--- src/rtl/mem_lsu_if.sv ---
// mem_lsu_if: request/grant/response data-memory bus between the LSU (master) and memory (slave)
interface mem_lsu_if;
  logic req, we, gnt, rvalid, err;
  logic [31:0] addr, wdata, rdata;
  logic [3:0] wstrb;
  modport master(output req, we, addr, wdata, wstrb, input gnt, rvalid, rdata, err);
  modport slave(input req, we, addr, wdata, wstrb, output gnt, rvalid, rdata, err);
endinterface

--- src/rtl/mem_lsu.sv ---
// mem_lsu: load/store unit with lane steering, load extension and misalign/fault flags; define LSU_TIMEOUT_EN for a bus timeout
module mem_lsu #(
  parameter int TIMEOUT_CYCLES = 256,
  parameter int TO_W = 9
) (
  input  logic        clk,
  input  logic        rst,
  input  logic        mem_read,
  input  logic        mem_write,
  input  logic [2:0]  funct3,
  input  logic [31:0] alu_result,
  input  logic [31:0] rdata2,
  output logic        stall,
  output logic [31:0] load_data,
  output logic        misalign,
  output logic        access_fault,
  mem_lsu_if.master   bus
);
  typedef enum logic [1:0] {IDLE, REQ, RESP, DONE} state_t;
  state_t state, state_n;
  logic op, is_b, is_h, uns, mis, to_hit;
  logic [7:0] b;
  logic [15:0] h;
  logic [31:0] ext, wd;
  logic [3:0] ws;
  assign op = mem_read | mem_write;
  assign is_b = funct3[1:0] == 2'b00;
  assign is_h = funct3[1:0] == 2'b01;
  assign uns = funct3[2];
  assign mis = is_h ? alu_result[0] : !is_b && alu_result[1:0] != 2'b00;
  assign stall = op && state != DONE && !rst;
  assign b = 8'(bus.rdata >> {alu_result[1:0], 3'b000});
  assign h = alu_result[1] ? bus.rdata[31:16] : bus.rdata[15:0];
  assign ext = is_b ? {{24{!uns && b[7]}}, b} : is_h ? {{16{!uns && h[15]}}, h} : bus.rdata;
  assign wd = is_b ? {4{rdata2[7:0]}} : is_h ? {2{rdata2[15:0]}} : rdata2;
  assign ws = !mem_write ? 4'b0000 : is_b ? 4'b0001 << alu_result[1:0] :
              is_h ? (alu_result[1] ? 4'b1100 : 4'b0011) : 4'b1111;
`ifdef LSU_TIMEOUT_EN
  logic [TO_W-1:0] to_cnt;
  assign to_hit = (state == REQ || state == RESP) && to_cnt == TO_W'(TIMEOUT_CYCLES - 1) &&
                  !(state == RESP && bus.rvalid);
  always_ff @(posedge clk or posedge rst)
    if (rst) to_cnt <= '0;
    else to_cnt <= state == IDLE ? '0 : to_cnt + 1'b1;
`else
  logic unused_to;
  assign to_hit = 1'b0;
  assign unused_to = TIMEOUT_CYCLES > 0 && TO_W > 0;
`endif
  always_ff @(posedge clk or posedge rst)
    if (rst) state <= IDLE;
    else state <= state_n;
  always_comb begin
    state_n = state;
    case (state)
      IDLE: state_n = op ? (mis ? DONE : REQ) : IDLE;
      REQ: state_n = bus.gnt ? RESP : REQ;
      RESP: state_n = bus.rvalid ? DONE : RESP;
      default: state_n = IDLE;
    endcase
    if (to_hit) state_n = DONE;
  end
  always_ff @(posedge clk or posedge rst)
    if (rst) begin
      bus.req <= 1'b0;
      bus.we <= 1'b0;
      bus.addr <= '0;
      bus.wdata <= '0;
      bus.wstrb <= '0;
      load_data <= '0;
      misalign <= 1'b0;
      access_fault <= 1'b0;
    end else begin
      case (state)
        IDLE: if (op) begin
          misalign <= mis;
          access_fault <= 1'b0;
          if (!mis) begin
            bus.req <= 1'b1;
            bus.we <= mem_write;
            bus.addr <= {alu_result[31:2], 2'b00};
            bus.wdata <= wd;
            bus.wstrb <= ws;
          end
        end
        REQ: if (bus.gnt) bus.req <= 1'b0;
        RESP: if (bus.rvalid) begin
          if (!bus.we) load_data <= ext;
          access_fault <= bus.err;
        end
        default: ;
      endcase
      if (to_hit) begin
        bus.req <= 1'b0;
        access_fault <= 1'b1;
      end
    end
endmodule
--- src/flat_wrapper.sv ---
// flat-port wrapper written by rule: the top's interface ports become plain ports
module mem_lsu_flat 
#(
  parameter int TIMEOUT_CYCLES = 256,
  parameter int TO_W = 9
)
  (clk, rst, mem_read, mem_write, funct3, alu_result, rdata2, stall, load_data, misalign, access_fault, bus_req, bus_we, bus_addr, bus_wdata, bus_wstrb, bus_gnt, bus_rvalid, bus_rdata, bus_err);
  mem_lsu_if bus_i ();
  input  logic clk;
  input  logic rst;
  input  logic mem_read;
  input  logic mem_write;
  input  logic [2:0] funct3;
  input  logic [31:0] alu_result;
  input  logic [31:0] rdata2;
  output logic stall;
  output logic [31:0] load_data;
  output logic misalign;
  output logic access_fault;
  output wire logic [$bits(bus_i.req)-1:0] bus_req;
  output wire logic [$bits(bus_i.we)-1:0] bus_we;
  output wire logic [$bits(bus_i.addr)-1:0] bus_addr;
  output wire logic [$bits(bus_i.wdata)-1:0] bus_wdata;
  output wire logic [$bits(bus_i.wstrb)-1:0] bus_wstrb;
  input wire logic [$bits(bus_i.gnt)-1:0] bus_gnt;
  input wire logic [$bits(bus_i.rvalid)-1:0] bus_rvalid;
  input wire logic [$bits(bus_i.rdata)-1:0] bus_rdata;
  input wire logic [$bits(bus_i.err)-1:0] bus_err;
  assign bus_req = bus_i.req;
  assign bus_we = bus_i.we;
  assign bus_addr = bus_i.addr;
  assign bus_wdata = bus_i.wdata;
  assign bus_wstrb = bus_i.wstrb;
  assign bus_i.gnt = bus_gnt;
  assign bus_i.rvalid = bus_rvalid;
  assign bus_i.rdata = bus_rdata;
  assign bus_i.err = bus_err;
  mem_lsu #(.TIMEOUT_CYCLES(TIMEOUT_CYCLES), .TO_W(TO_W)) u_core (.clk(clk), .rst(rst), .mem_read(mem_read), .mem_write(mem_write), .funct3(funct3), .alu_result(alu_result), .rdata2(rdata2), .stall(stall), .load_data(load_data), .misalign(misalign), .access_fault(access_fault), .bus(bus_i));
endmodule
--- config.mk ---
export PLATFORM = ihp-sg13g2
export DESIGN_NAME = mem_lsu_flat
export DESIGN_NICKNAME = d
export VERILOG_FILES = /design/src/rtl/mem_lsu_if.sv /design/src/rtl/mem_lsu.sv /design/src/flat_wrapper.sv
export SDC_FILE = /design/constraint.sdc
export NUM_CORES = 1
export LEC_CHECK = 0
export CAP_MARGIN = 20
export CORE_MARGIN = 22
export CORE_UTILIZATION = 62
export DETAILED_ROUTE_END_ITERATION = 8
export DONT_BUFFER_PORTS = 1
export PLACE_DENSITY = 0.82
export SYNTH_ARGS = -nofsm -noshare
export SYNTH_HDL_FRONTEND = slang
export SYNTH_SLANG_ARGS = --single-unit
export TNS_END_PERCENT = 100
--- constraint.sdc ---
create_clock -name clk -period 3.86 [get_ports clk]
set_clock_uncertainty 0.1 [all_clocks]
set_input_delay 0.772 -clock clk [delete_from_list [all_inputs] [get_ports clk]]
set_output_delay 0.772 -clock clk [all_outputs]
set_load 0.01 [all_outputs]
==> run summary, run 1 <==
clk root buf: buf_4
CP dominant cell by count: buf_1
postcts setup bufs: 0
Final Max Tran Viols: 0
Final setup viols: 0
f_max: 513.2 MHz
# IOs: 211
violations in the final reports: max-fanout violations
initial antenna violation count: 0
Worst Setup SP: mem_write
max incr delay on CP: 220 ps
Critical R2R Launch: u_core.state[1]
WL Metal4: 618 um
share of layout cells above drive strength 1: 4.428%
chip width: 167.5 um
Critical Path Sink Type: flop
Buffers on Ports: 0
post-layout minimum cycle time: 1949 ps
Sw Ratio: 24.22%
RSZ-0062 raised after global routing: false
Yosys top cell area share: 53.92%
vias in the first global route: 3898
synthesized area: 9449 sq um
DR pass1 iterations: 4
GRT overflow: 0
Distinct cells, synth: 29
FF+latch count, synth: 104
Starting Density: 63.33%
dominant cell type by area after synthesis: dfrbpq_1
Primary FF master, synth: dfrbpq_1
Comb pwr share: 14.7%
Synth top cells by count: dfrbpq_1, nand2_1, o21ai_1
Post-CTS Resized: 0
Post-layout nets: 642
Detailed Route WL: 21.28 mm
routed vias: 3871
Critical Path Source Type: input port
DR WL/cell: 39.26 um
final std cells w/o fill: 542
row count: 32
Lkg Pwr: 0.3930 uW
Psw: 877.3 uW
worst path cell trace: nor2_1 -> or3_1 -> or2_1 -> buf_2 -> buf_1 -> buf_1 -> buf_1 -> mux2_1
Fill cells: 711
Die H: 167.5 um
CP top delay family: buffers and inverters
die area: 28040 sq um
largest net degree at the start of global routing: 65
# Taps: 0
Crit Path Max Fanout: 8
Post-Syn Instances: 514
Worst path slowest cell: or2_1
HPWL Detailed: 17.29 mm
number of synthesis warnings: 1
clock latency on the worst-skew pair: 330 ps
Final Cycle Share: 50.48%
Setup CP Type: input port to flop
drt via density: 7.142
total CTS buffers: 17
area occupied by multi-input gates: 3593 sq um
Avg Cell Area, Syn: 18.38 sq um
HP Start: u_core.bus.wdata[27]
RD Place Congestion: 0.5958
DRC Markers: 0
most frequent cell after synthesis: dfrbpq_1
WP data required: 3980 ps
status: finished, violations left
Post-CTS Hold Buffers: 0
max-fanout violation count: 1
Clock Sinks: 104
global-route wire length before repair: 31.23 mm
clk buf depth: 2
GRT Total Usage: 9.983%
core area: 14920 sq um
Clock power frac: 16.1%
power per cell area: 377.3 nW/um^2
CTS tree: built
H-tree levels: 4
Seq/Total Area, Yosys: 53.92%
Post-Route Setup TNS: 0 ps
WL Metal2: 10.99 mm
Worst-Margin Slew: 296.2 ps
Hold Crit Class: flop to flop
Inst Count DP: 517
FF+latch area: 5095 sq um
max_cap viols: 0
Hold Violations, Final: 0
Flop pwr share: 69.2%
synth-to-layout area growth: 1.594%
CP Buf/Inv Count: 4
WL Metal3: 9.670 mm
Worst-path clk slew: 40 ps
Max VDD drop: 9872 uV
top cells by area, synth: dfrbpq_1, mux2_1, o21ai_1, nand2_1, a22oi_1
Routed Antenna Nets: 0
internal power of the cells: 2744 uW
Slew HR: 88.19%
Data arrival, critical path: 2070 ps
Initial DRC Count: 334
Ant. Diodes: 0
==> final timing paths <==
check | to | slack, ps | depth (start not counted)
worst max-delay path | u_core.bus.wdata[5] | 1910 | 8
worst min-delay path | u_core.bus.wdata[27] | 220 | 2
worst max register to register | u_core.bus.wdata[5] | 2180 | 7
worst min register to register | u_core.bus.wdata[27] | 220 | 2
max in group asynchronous | u_core.load_data[26] | 2250 | 4
min in group asynchronous | u_core.bus.addr[26] | 630 | 1
==> metrics by stage <==
step                      util [%]  hold slack, ps  area (sq um)  total power, uW  setup WS (ps)
after floorplan                  -           186.7          9457             2900          991.7
after global placement       61.42           211.4          9165             3026           1626
after detailed placement     61.42           216.8          9165             3071           1555
after CTS                    64.34           227.3          9600             3656           1907
after global routing         64.34           237.5          9600             3790           1821
final                        64.34           220.1          9600             3622           1911
==> worst min-delay path, stage by stage (launching register included) <==
cell	delay [ps]
dfrbpq_1	200
nand2_1	40
o21ai_1	40
==> flip-flops by register name, summed over array words and instances (netlist names) <==
| name | cells |
|---|---|
| u_core.access_fault | 1 |
| u_core.bus.addr | 30 |
| u_core.bus.req | 1 |
| u_core.bus.wdata | 32 |
| u_core.bus.we | 1 |
| u_core.bus.wstrb | 4 |
| u_core.load_data | 32 |
| u_core.misalign | 1 |
| u_core.state | 2 |
==> placed cells by master, fill, tap and decap left out, types with 3 or more instances in the layout <==
| cell | count |
|---|---|
| inv_1 | 32 |
| a221oi_1 | 3 |
| a21o_1 | 7 |
| buf_8 | 16 |
| nand3b_1 | 15 |
| a22oi_1 | 36 |
| dfrbpq_1 | 104 |
| a21oi_1 | 37 |
| nand2_1 | 60 |
| nor2_1 | 5 |
| or2_1 | 8 |
| mux2_1 | 47 |
| buf_1 | 43 |
| nand3_1 | 18 |
| and2_1 | 9 |
| o21ai_1 | 51 |
| nor2b_1 | 18 |
| nand2b_1 | 21 |
==> metal layers <==
metal	share of wire [%]	track usage, %
Metal3	45	15.80
Metal4	2.9	0.03222
Metal2	52	25.18
Metal5	0	0
==> power by group through the flow <==
stage               logic (uW)  clock network (uW)  registers (uW)
floorplan                  502                   0            2400
CTS                        532                 594            2530
finish                     532                 584            2510
global placement           497                   0            2530
detailed placement         525                   0            2550
global route               597                 629            2560
==> cells by family (layout without fill, tap and decap cells) <==
kind of cell | count (synthesis) | count (layout) | share of synthesized area (%)
muxes | 47 | 47 | 9.026
and+or+nand+nor | 159 | 159 | 14.69
other | 1 | 2 | 0.07682
buffers and inverters | 67 | 94 | 7.989
AOI/OAI and AO/OA | 136 | 136 | 14.29
DFF | 104 | 104 | 53.92
==> area by class of cell <==
type	instances	area share, %
flip-flops and latches	104	53.07
multi-input cells	342	37.42
clock buffers	17	4.082
repair buffers	44	3.345
inverters	25	1.474
clock inverters	8	0.4536
tie cells	2	0.1512
Note: power is estimated with default switching activity, not from simulation.
==> run 2: changes to the inputs <==
clock period = 1.8 ns   (was 3.86 ns; I/O delays follow)
==> run 2 against run 1 <==
Against the previous run:
- the run still ends with max-fanout violations unresolved
- die area unchanged
- critical path depth is 2 lower
- flip-flop and latch count stayed put
- critical path type is now flop to flop
- setup slack lost 1500 ps
- sequential power grew 110%
- via count is 0.77% lower
- combinational power grew 120%
- worst hold slack got worse by 180 ps
- first-iteration DRC count down 29%
- total power increased by 120%
- clock power up 120%
- count of clock-buffer cells in the layout unchanged
==> run summary, run 2 (synthesized netlist as in run 1, its figures left out) <==
Die H: 167.5 um (unchanged)
Inst Count DP: 530 (+2.5%)
synth-to-layout area growth: 3.053%
Ant. Diodes: 0 (unchanged)
Worst Setup SP: u_core.state[1]
cell depth of the worst hold path: 2 (unchanged)
# IOs: 211 (unchanged)
die area: 28040 sq um (unchanged)
largest net degree at the start of global routing: 65 (unchanged)
Psw: 1894 uW (+120%)
Worst-path clk slew: 40 ps (about the same)
Slew HR: 85.93% (-2.3 points)
clock latency on the worst-skew pair: 330 ps (about the same)
clk buf depth: 2 (unchanged)
row count: 32 (unchanged)
share of layout cells above drive strength 1: 5.225% (+0.80 points)
Starting Density: 63.33% (unchanged)
status: finished, violations left
H-tree levels: 4 (unchanged)
violations in the final reports: max-fanout violations
routed vias: 3841 (-0.77%)
Hold Violations, Final: 0 (unchanged)
Setup CP Type: flop to flop
HPWL Detailed: 17.05 mm (-1.4%)
Buffers on Ports: 0 (unchanged)
f_max: 717.6 MHz
WL Metal2: 10.74 mm (-2.3%)
Final setup viols: 0 (unchanged)
max incr delay on CP: 250 ps (+30 ps)
vias in the first global route: 3859 (-1.0%)
Critical R2R Launch: u_core.state[1]
highest-count cells in the layout ignoring fill and taps: dfrbpq_1, nand2_1, buf_1
Lkg Pwr: 0.3795 uW (-3.4%)
GRT Total Usage: 9.839% (-0.14 points)
max-fanout violation count: 1 (unchanged)
HP Start: mem_write
Post-CTS Resized: 0 (unchanged)
initial antenna violation count: 0 (unchanged)
DRC Markers: 0 (unchanged)
DR WL/cell: 37.84 um (-3.6%)
RSZ-0062 raised after global routing: false
Detailed Route WL: 21.00 mm (-1.3%)
Routed Antenna Nets: 0 (unchanged)
Worst-Margin Slew: 352.8 ps (+56.60 ps)
Final Max Tran Viols: 0 (unchanged)
GRT overflow: 0 (unchanged)
post-layout minimum cycle time: 1394 ps
WP data required: 1930 ps (-2050 ps)
Clock Sinks: 104 (unchanged)
total CTS buffers: 17 (unchanged)
Flop pwr share: 68.8% (-0.4 points)
Sw Ratio: 24.24% (about the same)
hold_ws: 37.62 ps (-182.5 ps)
Post-Route Setup TNS: 0 ps (unchanged)
# Taps: 0 (unchanged)
Data arrival, critical path: 1520 ps (-550 ps)
chip width: 167.5 um (unchanged)
DR pass1 iterations: 4 (unchanged)
commonest non-fill, non-tap cell in the layout: dfrbpq_1
Worst path slowest cell: or2_1
Initial DRC Count: 237 (-29%)
postcts setup bufs: 0 (unchanged)
WL Metal4: 473 um (-23%)
top flop regs: u_core.bus.wdata (32), u_core.load_data (32), u_core.bus.addr (30)
CTS tree: built
Comb pwr share: 15.1% (+0.4 points)
final std cells w/o fill: 555 (+2.4%)
Crit Path Max Fanout: 8 (unchanged)
CP Buf/Inv Count: 3 (-1)
Post-layout nets: 655 (+2.0%)
Critical Path Sink Type: flop
WL Metal3: 9.788 mm (+1.2%)
max_cap viols: 0 (unchanged)
total stage count of the critical path: 6 (-2)
drt via density: 6.921 (-3.1%)
power per cell area: 802.5 nW/um^2 (+110%)
internal power of the cells: 5921 uW (+120%)
CP top delay family: simple AND/OR/NAND/NOR gates
Critical Path Source Type: flop
global-route wire length before repair: 30.61 mm (-2.0%)
fin util: 65.26% (+0.92 points)
Fill cells: 725 (+2.0%)
R2R cell count: 6 (-1)
core area: 14920 sq um (unchanged)
Max VDD drop: 10250 uV (+3.8%)
Clock power frac: 16.1% (about the same)
Final Cycle Share: 77.42%
Post-CTS Hold Buffers: 0 (unchanged)
CP dominant cell by count: buf_1
worst path cell trace: nand3b_1 -> or2_1 -> buf_1 -> buf_1 -> a22oi_1 -> inv_1
clk root buf: buf_4
Hold Crit Class: input port to flop
RD Place Congestion: 0.5878 (-1.3%)
[run 2: area by class of cell]
cell class              count  area [sq um]  share of cell area [%]
inverters                  25         143.3                   1.472
clock buffers              17         391.9                   4.025
repair buffers             57         457.2                   4.695
flip-flops and latches    104          5095                   52.32
clock inverters             8         43.55                  0.4472
multi-input cells         342          3593                   36.89
tie cells                   2         14.52                  0.1491
[run 2: final timing paths]
kind	to	slack [ps]
hold / removal	u_core.bus.wstrb[0]	40
setup reg to reg	u_core.load_data[2]	410
hold reg to reg	u_core.bus.wdata[26]	220
max in group asynchronous	u_core.load_data[13]	1010
setup / recovery	u_core.load_data[2]	410
min in group asynchronous	u_core.bus.wdata[0]	240
[run 2: power groups by stage]
stage	registers (uW)	clock network (uW)	logic [uW]
6_report	5380	1260	1180
5_1_grt	5490	1350	1310
4_1_cts	5420	1280	1180
3_5_place_dp	5450	0	1170
3_3_place_gp	5430	0	1110
2_1_floorplan	5130	0	1080
[run 2: per-stage QoR]
| stage | total power, uW | instance area (sq um) | worst slack (ps) |
|---|---|---|---|
| 6_report | 7815 | 9738 | 406.4 |
| 3_3_place_gp | 6540 | 9302 | 354.5 |
| 4_1_cts | 7881 | 9738 | 415.4 |
| 3_5_place_dp | 6624 | 9302 | 305.8 |
| 5_1_grt | 8154 | 9738 | 306.7 |
| 2_1_floorplan | 6206 | 9458 | 222.2 |
[run 2: per-layer routing]
layer	vias to the layer above	GRT usage, %	share of wire, %
Metal1	1931	-	-
Metal2	1826	24.17	51
Metal3	84	16.10	47
Metal4	0	0	2.3
Metal5	-	0	0
[run 2: worst reg2reg max path, stage delays in order, from the launching register on]
cell	delay, ps
dfrbpq_1	230
nand3b_1	240
or2_1	250
buf_1	160
buf_1	160
a22oi_1	110
inv_1	40
